$ cat config.mk
export PLATFORM = ihp-sg13g2
export DESIGN_NAME = fsm_eg_param_flat
export DESIGN_NICKNAME = d
export VERILOG_FILES = /design/src/rtl/fsm_eg_param_if.sv /design/src/rtl/fsm_eg_param.sv /design/src/flat_wrapper.sv
export SDC_FILE = /design/constraint.sdc
export NUM_CORES = 1
export LEC_CHECK = 0
export BUFFER_PORTS_ARGS = -buffer_cell sg13g2_buf_2
export CORE_AREA = 22 22 85 88
export CTS_BUF_LIST = sg13g2_buf_4
export CTS_CLUSTER_SIZE = 5
export DETAILED_ROUTE_END_ITERATION = 10
export DIE_AREA = 0 0 107 110
export PLACE_DENSITY_LB_ADDON = 0.08
export SLEW_MARGIN = 10
export SYNTH_ARGS = -nofsm -noshare
export SYNTH_HDL_FRONTEND = slang
export SYNTH_SLANG_ARGS = --single-unit
$ cat constraint.sdc
create_clock -name clk -period 1.3 [get_ports clk]
set_clock_uncertainty 0.15 [all_clocks]
set_input_delay 0.13 -clock clk [delete_from_list [all_inputs] [get_ports clk]]
set_output_delay 0.13 -clock clk [all_outputs]
set_load 0.03 [all_outputs]
$ cat src/rtl/fsm_eg_param_if.sv
// Control/observation bundle for fsm_eg_param: enable, a/b controls and clear in; x/y/tmo, state and x_count out.
interface fsm_eg_param_if #(
  parameter int DATA_W = 8,
  parameter int CNT_W  = 8
);
  logic              en;
  logic              a;
  logic              b;
  logic              clr;
  logic [DATA_W-1:0] x;
  logic [DATA_W-1:0] y;
  logic              tmo;
  logic [1:0]        state;
  logic [CNT_W-1:0]  x_count;

  modport master (output en, a, b, clr, input x, y, tmo, state, x_count);
  modport slave  (input en, a, b, clr, output x, y, tmo, state, x_count);
endinterface

$ cat src/rtl/fsm_eg_param.sv
// Parametrised a/b sequencing FSM with advance enable, S1 dwell timeout, saturating x-event counter
// and selectable combinational or registered x/y/tmo outputs.
//
//   state | meaning
//   S0    | idle, waiting for a (and b) with en
//   S1    | wait-release, y driven, dwell timer runs on en & !a
//   S2    | burst, x driven while en & a & b
//   S3    | timeout, one-cycle tmo pulse, back to S0
module fsm_eg_param #(
  parameter int DATA_W  = 8,
  parameter int X_VAL   = 168,
  parameter int Y_VAL   = 168,
  parameter int TIMEOUT = 15,
  parameter int CNT_W   = 8,
  parameter bit OUT_REG = 1'b0
) (
  input  logic           clk,
  input  logic           rst,
  fsm_eg_param_if.slave  bus
);

  typedef enum logic [1:0] {
    S0 = 2'b00,
    S1 = 2'b01,
    S2 = 2'b10,
    S3 = 2'b11
  } state_t;

  localparam int                DW_W    = $clog2(TIMEOUT + 1);
  localparam logic [DW_W-1:0]   DW_LAST = DW_W'(TIMEOUT - 1);
  localparam logic [DATA_W-1:0] X_V     = DATA_W'(X_VAL);
  localparam logic [DATA_W-1:0] Y_V     = DATA_W'(Y_VAL);

  state_t            state_q, state_d;
  logic [DW_W-1:0]   dwell_q, dwell_d;
  logic [CNT_W-1:0]  count_q;
  logic [DATA_W-1:0] x_c, y_c;
  logic              tmo_c;

  always_ff @(posedge clk or posedge rst) begin
    if (rst) begin
      state_q <= S0;
      dwell_q <= '0;
    end else begin
      state_q <= state_d;
      dwell_q <= dwell_d;
    end
  end

  always_comb begin
    state_d = state_q;
    dwell_d = dwell_q;
    x_c     = '0;
    y_c     = '0;
    tmo_c   = 1'b0;
    case (state_q)
      S0: begin
        if (bus.en && bus.a && bus.b) begin
          x_c     = X_V;
          state_d = S2;
        end else if (bus.en && bus.a) begin
          state_d = S1;
          dwell_d = '0;
        end
      end
      S1: begin
        y_c = Y_V;
        if (bus.en && bus.a) begin
          state_d = S0;
        end else if (bus.en) begin
          // TIMEOUT en-cycles with a low, counting this one, force the exit
          if (dwell_q == DW_LAST) begin
            state_d = S3;
            dwell_d = '0;
          end else begin
            dwell_d = dwell_q + DW_W'(1);
          end
        end
      end
      S2: begin
        if (bus.en) begin
          if (bus.a && bus.b) x_c = X_V;
          state_d = S0;
        end
      end
      S3: begin
        tmo_c   = 1'b1;
        state_d = S0;
      end
      default: state_d = S0;
    endcase
  end

  // Counts the pre-register x so the count timing is independent of OUT_REG
  always_ff @(posedge clk or posedge rst) begin
    if (rst) begin
      count_q <= '0;
    end else if (bus.clr) begin
      count_q <= '0;
    end else if (x_c != '0 && count_q != '1) begin
      count_q <= count_q + CNT_W'(1);
    end
  end

  assign bus.state   = state_q;
  assign bus.x_count = count_q;

  generate
    if (OUT_REG) begin : g_reg
      logic [DATA_W-1:0] x_q, y_q;
      logic              tmo_q;
      always_ff @(posedge clk or posedge rst) begin
        if (rst) begin
          x_q   <= '0;
          y_q   <= '0;
          tmo_q <= 1'b0;
        end else begin
          x_q   <= x_c;
          y_q   <= y_c;
          tmo_q <= tmo_c;
        end
      end
      assign bus.x   = x_q;
      assign bus.y   = y_q;
      assign bus.tmo = tmo_q;
    end else begin : g_comb
      // Mealy x could otherwise follow live inputs while reset holds the state
      assign bus.x   = rst ? '0 : x_c;
      assign bus.y   = rst ? '0 : y_c;
      assign bus.tmo = rst ? 1'b0 : tmo_c;
    end
  endgenerate

endmodule
$ cat src/flat_wrapper.sv
// flat-port wrapper written by rule: the top's interface ports become plain ports
module fsm_eg_param_flat 
#(
  parameter int DATA_W  = 8,
  parameter int X_VAL   = 168,
  parameter int Y_VAL   = 168,
  parameter int TIMEOUT = 15,
  parameter int CNT_W   = 8,
  parameter bit OUT_REG = 1'b0
)
  (clk, rst, bus_en, bus_a, bus_b, bus_clr, bus_x, bus_y, bus_tmo, bus_state, bus_x_count);
  fsm_eg_param_if #(.DATA_W(DATA_W), .CNT_W(CNT_W)) bus_i ();
  input  logic clk;
  input  logic rst;
  input wire logic [$bits(bus_i.en)-1:0] bus_en;
  input wire logic [$bits(bus_i.a)-1:0] bus_a;
  input wire logic [$bits(bus_i.b)-1:0] bus_b;
  input wire logic [$bits(bus_i.clr)-1:0] bus_clr;
  output wire logic [$bits(bus_i.x)-1:0] bus_x;
  output wire logic [$bits(bus_i.y)-1:0] bus_y;
  output wire logic [$bits(bus_i.tmo)-1:0] bus_tmo;
  output wire logic [$bits(bus_i.state)-1:0] bus_state;
  output wire logic [$bits(bus_i.x_count)-1:0] bus_x_count;
  assign bus_i.en = bus_en;
  assign bus_i.a = bus_a;
  assign bus_i.b = bus_b;
  assign bus_i.clr = bus_clr;
  assign bus_x = bus_i.x;
  assign bus_y = bus_i.y;
  assign bus_tmo = bus_i.tmo;
  assign bus_state = bus_i.state;
  assign bus_x_count = bus_i.x_count;
  fsm_eg_param #(.DATA_W(DATA_W), .X_VAL(X_VAL), .Y_VAL(Y_VAL), .TIMEOUT(TIMEOUT), .CNT_W(CNT_W), .OUT_REG(OUT_REG)) u_core (.clk(clk), .rst(rst), .bus(bus_i));
endmodule
; ---- Word level (Yosys, flattened, before mapping)
; Index checks and enable logic that the tools add are counted.
[word_totals]
reg_bits = 14
latchBits = 0
ram_bits = 0
romBits = 0
wordCells = 52
memories = 0
[op_classes]
add_sub_neg = 2
multipliers = 0
div_mod_pow = 0
magnitude_cmp = 0
n_eq_ne = 13
shifts = 0
n_mux = 24
bitwise_logic = 0
reduce_logical = 10
[op_table]
columns = operator, n
row1 = $mux 8, 8
row2 = $mux 4, 5
row3 = $pmux 8 s2, 1
row4 = $mux 2, 6
row5 = $add 8x1->8 const B, 1
row6 = $ne 2x2->1 const B, 4
row7 = $ne 8x8->1 const B, 1
row8 = $pmux 2 s4, 1
row9 = $pmux 4 s2, 1
row10 = $reduce_bool 8->1, 1
row11 = $ne 3x1->1 const B, 2
row12 = $reduce_and 5->1, 1
row13 = $add 4x1->4 const B, 1
row14 = $eq 2x2->1 const B, 2
row15 = $eq 4x4->1 const B, 1
row16 = $logic_and 1x1->1, 4
row17 = $reduce_and 4->1, 1
row18 = $reduce_bool 2->1, 2
row19 = $ne 3x2->1 const B, 1
row20 = $eq 2x1->1 const B, 1
row21 = $logic_not 2->1, 1
row22 = $mux 1, 2
row23 = $ne 2x1->1 const B, 1

; ---- Depth between registers and ports, before layout
; Gate-level depths: netlist (run 1).
[logic_depth]
depth_word = 8
ltp_mapped = 5
depth_no_buf = 4

; ---- Least setup slack after synthesis (run 1)
; OpenSTA, ideal clock, no wires.
[synth_timing]
path_kind = reg2out
startpoint = reg u_core.state_q[0], in the netlist u_core.bus.state[0]
endpoint = out bus_x[5]
t_arrival_ns = 1.127
path_slack_ns = -0.107
path_stages_with_launch = 6
n_path_buf = 2
path_cell_list = dfrbpq_1 nand2b_2 or2_2 buf_2 nor2_1 buf_1
[synth_between]
elab_chain_cells = 3
word_cells_on_any_way = 4
cone_classes = 1 x eq/ne / 2 x mux / 1 x reduce/logical
[synth_lines]
columns = item, line_no
row1 = from (decl), fsm_eg_param.sv:34  ; state_t state_q, state_d;
row2 = from (signal assigned), fsm_eg_param.sv:45  ; state_q <= state_d;
row3 = $eq 2x2->1 / $logic_not 2->1 (equally long branches), fsm_eg_param.sv:56  ; case (state_q)
row4 = $pmux 8 s2 *, fsm_eg_param.sv:56
row5 = $mux 8 *, fsm_eg_param.sv:128  ; assign bus.x = rst ? '0 : x_c;
row6 = to (decl), flat_wrapper.sv:19  ; output wire logic [$bits(bus_i.x)-1:0] bus_x;
; Mark *: on every way between the ends. The rest lies on a longest branch, timed or not.

; ---- Worst setup path after layout (run 1)
[layout_timing]
startpoint = reg u_core.state_q[0], in the netlist u_core.bus.state[0]
endpoint = out bus_x[7]
; The elaborated chain is that of the path after synthesis.

==> out/metrics.csv, run 1 <==
metric;value;unit
syn_inst;113;
crit_fanout;6;
ys.flop_type;dfrbpq_1;
cts.repair.resized;0;
first_global_vias;764;
yosys_warnings;1;
coreArea;4041;sq um
numCtsBuffers;3;
initial_utilization;0.3969;
power_frac_clock;0.158;
reg2reg_to;u_core.bus.x_count[4];
clockRootBuffer;buf_4;
clkTransAtPathRegs;0.05;ns
drt-pass1-iter-count;4;
cp-start-kind;register;
syn_to_final_growth;15.38;%
setup_viol;0;
antenna_cells;0;
route.detailed.drc;0;
ys_seq_area_frac;0.4276;
grt_pass1_wl;4737;microns
fmax;0.8298;GHz
yosys.area.top_type;dfrbpq_1;
drive_above_1_share;0.2353;
final_core_util;0.4580;
die_w;107;microns
fin_tns_setup;0;ns
die_h;110;microns
cts_htree_levels;1;
cts_tree;built;
yosysTopAreaCellShare;0.4276;
drv_fanout;0;
rsz0062_at_grt;no;
timing.rr.start;u_core.bus.state[0];
hp-start;bus_b;
track_usage;0.03801;
placed_cells;132;
rr_worst_depth;4;
postCtsSetupRepairBufs;0;
drv_slew;0;
first_iter_violations;55;
cts.path.max_buffers;2;
numClockSinks;14;
sw_frac_of_total;0.2290;
maxCapViolations;0;
final_cell_count_no_fill;136;
path_cells;nand2b_2 > or2_2 > nor2_2 > buf_2;
synth_area;1604;sq um
min_path_type;input port to register;
globalRoutemetal2Util;0.1013;
critPathRequiredTime;1.02;ns
finalCritPeriodShare;0.9270;
crit_type;register to output port;
switchingPower;239.9;uW
crit_arrival;0.93;ns
endpoint_kind;output port;
ys_types;28;
hpwl;2571;microns
hold_depth;4;
max_stage_delay;0.21;ns
relSlewSlack;0.9058;
p_int;807.7;uW
io_pins;33;
min_to;u_core.bus.state[0];
grtUsagemetal3;0.05573;
leakage;142.9;nW
setup_slack;0.09496;ns
power_density;566.1;nW/um^2
wl;3167;microns
drt-wirelength-per-cell;23.29;microns
synth_area_per_cell;14.19;sq um
antenna_found_initial;0;
grt_max_degree;9;
ant_nets;0;
via_per_inst;5.794;
critical_path.slowest_cell;dfrbpq_1;
gr-usage-metal4;0;
tap_cells;0;
num_rows;17;
grt_remaining_overflow;0;
die_area;11770;sq um
synth_commonest_cells;buf_1 (15), dfrbpq_1 (14), a21oi_1 (10);
fin_nets;144;
clock_latency;0.17;ns
fin_crit;1.205;ns
worstMarginPinSlew;0.2363;ns
vias;788;
place_congestion;0.4769;
io_buffers;22;
power_frac_comb;0.174;
vdd_drop_max;0.01027;V
synth_area_leaders;dfrbpq_1 (43%), buf_1 (6.8%), a21oi_1 (5.7%), o21ai_1 (5.1%), nor2b_1 (4.5%);
power.share.sequential;0.668;
ys_ff_latch;14;
r2r_slack;0.17;ns
busiest_layer;Metal2;
hold_violations;0;
dp_slack;0.1710;ns
synthMostInstantiatedCell;buf_1;
status;finished clean;
==> logic make-up (layout without fill, tap and decap cells) <==
family	after synthesis	in the layout	share of synthesized area
simple gates	55	55	0.3405
mux	2	2	0.02262
flops	14	14	0.4276
other cells	1	10	0.004525
buf+inv	21	35	0.09050
compound gates	20	20	0.1142
==> registers in the layout, summed over array words and instances (netlist names) <==
signal and flops:
u_core.bus.x_count 8, u_core.dwell_q 4, u_core.bus.state 2
==> area by class of cell <==
| cell class | instances | area, sq um |
|---|---|---|
| clock buffer | 3 | 43.55 |
| fill | 253 | 2190 |
| inverter | 5 | 27.22 |
| multi-input combinational | 77 | 776.6 |
| sequential | 14 | 685.8 |
| tie | 10 | 72.58 |
| timing repair buffer | 27 | 244.9 |
==> power by group through the flow <==
stage          clock network (mW)  registers (mW)  logic [mW]
2_1_floorplan                   0           0.703       0.132
3_3_place_gp                    0           0.707       0.176
3_5_place_dp                    0           0.708       0.179
4_1_cts                     0.174           0.700       0.181
5_1_grt                     0.188           0.708       0.202
6_report                    0.165           0.700       0.183
==> critical path: cells and delay by family (launching register included) <==
| kind | cells | cell delay [ns] |
|---|---|---|
| buffers and inverters | 1 | 0.13 |
| flip-flops | 1 | 0.21 |
| AND/OR/NAND/NOR | 3 | 0.41 |
==> worst max path at each step <==
stage | cells past startpoint | slack [ns] | startpoint | endpoint
final | 4 | 0.09 | u_core.bus.state[0] | bus_x[7]
after global routing | 4 | 0.02 | u_core.bus.state[0] | bus_x[5]
after floorplan | 5 | 0.02 | u_core.bus.state[0] | bus_x[5]
after global placement | 5 | 0.18 | bus_a | u_core.bus.x_count[4]
after detailed placement | 5 | 0.17 | bus_a | u_core.bus.x_count[4]
after CTS | 4 | 0.08 | u_core.bus.state[0] | bus_x[7]
==> stage by stage <==
| step | instance area, sq um | power (mW) | hold slack (ns) |
|---|---|---|---|
| finish | 1851 | 1.048 | 0.02824 |
| global route | 1851 | 1.098 | 0.04560 |
| CTS | 1851 | 1.056 | 0.02069 |
| detailed placement | 1791 | 0.8877 | 0.1635 |
| global placement | 1791 | 0.8831 | 0.1597 |
| floorplan | 1680 | 0.8354 | 0.1055 |
==> cells in the final DEF, fill, tap and decap left out, drive strengths merged <==
| master | netlist | final |
|---|---|---|
| nand3 | 1 | 1 |
| a22oi | 1 | 1 |
| or4 | 1 | 1 |
| nor4 | 2 | 2 |
| dfrbpq | 14 | 14 |
| a21oi | 10 | 10 |
| tielo | 1 | 10 |
| nand4 | 4 | 4 |
| nor2 | 8 | 8 |
| or3 | 3 | 3 |
| buf | 16 | 29 |
| and4 | 2 | 2 |
| nand2 | 7 | 7 |
| nand2b | 6 | 6 |
| nor2b | 8 | 8 |
| or2 | 2 | 2 |
| mux2 | 2 | 2 |
| nor3 | 8 | 8 |
| inv | 5 | 5 |
| and2 | 1 | 1 |
| dlygate4sd3 | 0 | 1 |
| o21ai | 9 | 9 |
| and3 | 2 | 2 |
==> layer usage <==
metal,wire length (microns),vias to the layer above
Metal1,-,426
Metal2,1845,353
Metal3,1289,9
Metal4,32,0
Metal5,0,-
==> what timing repair did <==
item | in CTS | in global routing
hold buffers | 1 | 0
hold endpoints to repair | 2 | 0
setup endpoints to repair | 0 | 0
(Power assumes the default switching activity.)
==> inputs of run 2 (changes only) <==
CELL_PAD_IN_SITES_DETAIL_PLACEMENT = 0   (was unset)
CELL_PAD_IN_SITES_GLOBAL_PLACEMENT = 1   (was unset)
CORE_AREA = unset   (was 22 22 85 88)
CORE_MARGIN = 22   (was unset)
CORE_UTILIZATION = 39   (was unset)
DIE_AREA = unset   (was 0 0 107 110)
==> out/metrics.csv, run 2 (synthesis results as in run 1) <==
metric;value;unit
numClockSinks;14;
clock_latency;0.18;ns
cts_htree_levels;1;
layout_commonest_cell;buf_2;
io_buffers;22;
first_global_vias;761;
drt-wirelength-per-cell;23.42;microns
worstMarginPinSlew;0.2370;ns
drv_slew;0;
cts_tree;built;
dr_wl_metal3;1274;microns
fmax;0.8299;GHz
die_h;108.1;microns
antenna_cells;0;
crit_fanout;6;
critical_path.slowest_cell;dfrbpq_1;
wl_metal2;1924;microns
vdd_drop_max;0.001956;V
finalPower;1.059;mW
largest_reg_flops;8;
post_dp_cell_area;1784;sq um
drive_above_1_share;0.2336;
vias;776;
maxCapViolations;0;
drt-pass1-iter-count;4;
tap_cells;0;
dr_wl_metal4;10;microns
final_cell_mix;buf_2 (22), dfrbpq_1 (14), a21oi_1 (10), tielo (10), o21ai_1 (9);
crit_type;register to register;
numCtsBuffers;3;
leakage;130.8;nW
hold_ws;0.02486;ns
grt_pass1_wl;4860;microns
finalCritPeriodShare;0.9269;
route.detailed.drc;0;
min_path_type;input port to register;
cts.path.max_buffers;2;
relSlewSlack;0.9055;
coreArea;3861;sq um
max_stage_delay;0.22;ns
fin_tns_setup;0;ns
ant_nets;0;
path_cells;nand2b_2 > buf_1 > nor3_2 > and4_1 > mux2_1;
die_w;108.1;microns
crit_arrival;1.12;ns
die_area;11690;sq um
final_core_util;0.4812;
track_usage;0.03716;
n_fill_cell;237;
grt_remaining_overflow;0;
cp-start-kind;register;
io_pins;33;
design_area;1858;sq um
place_congestion;0.4978;
drv_fanout;0;
grt_max_degree;9;
wl;3209;microns
status;finished clean;
hold_violations;0;
setup_viol;0;
endpoint_kind;register;
clockRootBuffer;buf_4;
num_rows;16;
rsz0062_at_grt;no;
clkTransAtPathRegs;0.05;ns
highest_layer;Metal4;
first_iter_violations;44;
power_density;570.2;nW/um^2
syn_to_final_growth;15.84;%
fin_crit;1.205;ns
via_per_inst;5.664;
fin_nets;145;
critPathRequiredTime;1.21;ns
initial_utilization;0.4154;
hpwl;2592;microns
antenna_found_initial;0;
run 2: cell types whose count changed in the layout (fill, tap and decap cells not counted), sizes merged:
cell and delta:
buf +1
run 2: timing repair:
item	4_1_cts	5_1_grt
gates resized for setup	0	0
setup buffers	0	2
setup endpoints to repair	0	3
endpoints found under the hold margin	2	0
hold buffers	1	0
run 2: worst paths after layout:
path,from,to,slack [ns],cells after the start
worst max-delay path,u_core.bus.state[0],u_core.bus.x_count[4],0.1,5
worst min-delay path,bus_b,u_core.bus.state[0],0.02,4
worst max register to register,u_core.bus.state[0],u_core.bus.x_count[4],0.1,5
worst min register to register,u_core.dwell_q[3],u_core.dwell_q[3],0.17,2
max in group asynchronous,rst,u_core.bus.x_count[6],0.50,3
min in group asynchronous,rst,u_core.bus.state[1],0.20,2
run 2: worst max-delay path: cells and delay by family (launching register included):
family	cells	cell delay, ns
AND/OR/NAND/NOR	3	0.47
flip-flops	1	0.22
multiplexers	1	0.17
buffers and inverters	1	0.09
run 2: report_power, final:
group	switching, mW	internal [mW]	total (mW)
Clock	0.0902	0.0853	0.176
Combinational	0.112	0.0727	0.184
Sequential	0.0485	0.651	0.699
Total	0.250	0.809	1.06
run 2: final cells by class:
class	instances	area, sq um	area share
inverter	5	27.22	0.01465
multi-input combinational	77	776.6	0.4180
tie	10	72.58	0.03906
sequential	14	685.8	0.3691
timing repair buffer	28	252.2	0.1357
clock buffer	3	43.55	0.02344
run 2: per-stage QoR:
stage | worst slack, ns | std cells
3_5_place_dp | 0.1482 | 131
4_1_cts | 0.06074 | 135
3_3_place_gp | 0.1725 | 131
5_1_grt | 0.03117 | 137
2_1_floorplan | 0.01820 | 122
6_report | 0.09508 | 137
run 2: layer usage:
layer | global-route usage | vias up
Metal1 | - | 427
Metal2 | 0.1012 | 345
Metal3 | 0.05364 | 4
Metal4 | 0 | 0
Metal5 | 0 | -
==> inputs of run 3 (changes only) <==
CORE_UTILIZATION = 30   (was 39)
==> out/metrics.csv, run 3 (synthesis results as in run 1) <==
metric;value;unit
clock_latency;0.18;ns
critPathRequiredTime;1.02;ns
grt_pass1_wl;5119;microns
cts_htree_levels;1;
antenna_found_initial;0;
maxCapViolations;0;
numCtsBuffers;3;
hold_depth;4;
max_stage_delay;0.23;ns
clockRootBuffer;buf_4;
die_w;117.1;microns
final_cell_count_no_fill;138;
min_to;u_core.bus.state[0];
power_density;564.9;nW/um^2
grt_remaining_overflow;0;
io_buffers;22;
fin_crit;1.196;ns
fmax;0.8362;GHz
power_frac_clock;0.162;
syn_to_final_growth;16.86;%
track_usage;0.03344;
sw_frac_of_total;0.2325;
hpwl;2684;microns
antenna_cells;0;
cp-start-kind;register;
reg2reg_to;u_core.dwell_q[3];
clkTransAtPathRegs;0.05;ns
rsz0062_at_grt;no;
setup_slack;0.1042;ns
critical_path.slowest_cell;dfrbpq_1;
post_dp_cell_area;1791;sq um
layout_commonest_cell;buf_2;
tap_cells;0;
p_int;812.4;uW
worstMarginPinSlew;0.2366;ns
die_area;13720;sq um
endpoint_kind;output port;
power.share.sequential;0.660;
dp_slack;0.1196;ns
hold_ws;0.02651;ns
vdd_drop_max;0.006603;V
hold_violations;0;
power_frac_comb;0.177;
place_congestion;0.5145;
drv_slew;0;
initial_utilization;0.3061;
rr_worst_depth;5;
finalPower;1.059;mW
io_pins;33;
fin_tns_setup;0;ns
wl;3225;microns
relSlewSlack;0.9056;
r2r_slack;0.11;ns
first_global_vias;789;
finalCritPeriodShare;0.9199;
design_area;1874;sq um
die_h;117.1;microns
hp-start;bus_b;
grt_max_degree;9;
crit_fanout;6;
placed_cells;132;
drt-wirelength-per-cell;23.37;microns
switchingPower;246.1;uW
route.detailed.drc;0;
crit_type;register to output port;
vias;762;
num_rows;19;
min_path_type;input port to register;
leakage;214.6;nW
timing.rr.start;u_core.bus.state[0];
setup_viol;0;
numClockSinks;14;
final_cell_mix;buf_2 (23), dfrbpq_1 (14), a21oi_1 (10), tielo (10), o21ai_1 (9);
ant_nets;0;
drt-pass1-iter-count;4;
status;finished clean;
first_iter_violations;53;
fin_nets;146;
cts.path.max_buffers;2;
drive_above_1_share;0.2464;
drv_fanout;0;
coreArea;5240;sq um
cts_tree;built;
largest_reg_flops;8;
crit_arrival;0.92;ns
via_per_inst;5.522;
path_cells;buf_1 > inv_1 > nor3_2 > buf_2;
final_core_util;0.3577;
run 3: how the worst max path moves through the flow:
stage / slack (ns) / end / from / cells after the start
final: 0.10 / bus_y[7] / u_core.bus.state[0] / 4
after global routing: 0.02 / u_core.dwell_q[1] / u_core.bus.state[0] / 5
after CTS: 0.05 / bus_x[5] / u_core.bus.state[0] / 4
after detailed placement: 0.12 / u_core.dwell_q[3] / u_core.bus.state[0] / 5
after global placement: 0.15 / u_core.dwell_q[3] / u_core.bus.state[0] / 5
after floorplan: 0.02 / bus_x[5] / u_core.bus.state[0] / 5
run 3: power groups by stage:
stage	clock (mW)	sequential (mW)	combinational (mW)
after floorplan	0	0.703	0.132
after global placement	0	0.708	0.181
after detailed placement	0	0.708	0.180
after CTS	0.180	0.699	0.182
after global routing	0.194	0.706	0.209
final	0.172	0.699	0.188
run 3: area by class of cell:
cell class / count / area (sq um)
Fill cell: 355 / 3366
Sequential cell: 14 / 685.8
Multi-Input combinational cell: 77 / 776.6
Inverter: 5 / 27.22
Tie cell: 10 / 72.58
Timing Repair Buffer: 29 / 268.5
Clock buffer: 3 / 43.55
run 3: worst max-delay path: cells and delay by family (launching register included):
| kind | cells | cell delay (ns) |
|---|---|---|
| buffers and inverters | 3 | 0.37 |
| flip-flops | 1 | 0.23 |
| AND/OR/NAND/NOR | 1 | 0.13 |
run 3: what timing repair did:
action	CTS	global route
hold buffers	1	0
resized for setup	0	0
setup endpoints to repair	0	3
hold endpoints to repair	2	0
setup buffers	0	2
run 3: per-layer routing:
layer,routed length (microns),share of wire,global-route usage
Metal2,1680,0.52,0.08070
Metal3,1515,0.47,0.05603
Metal4,30,0.0093,0
Metal5,0,0,0
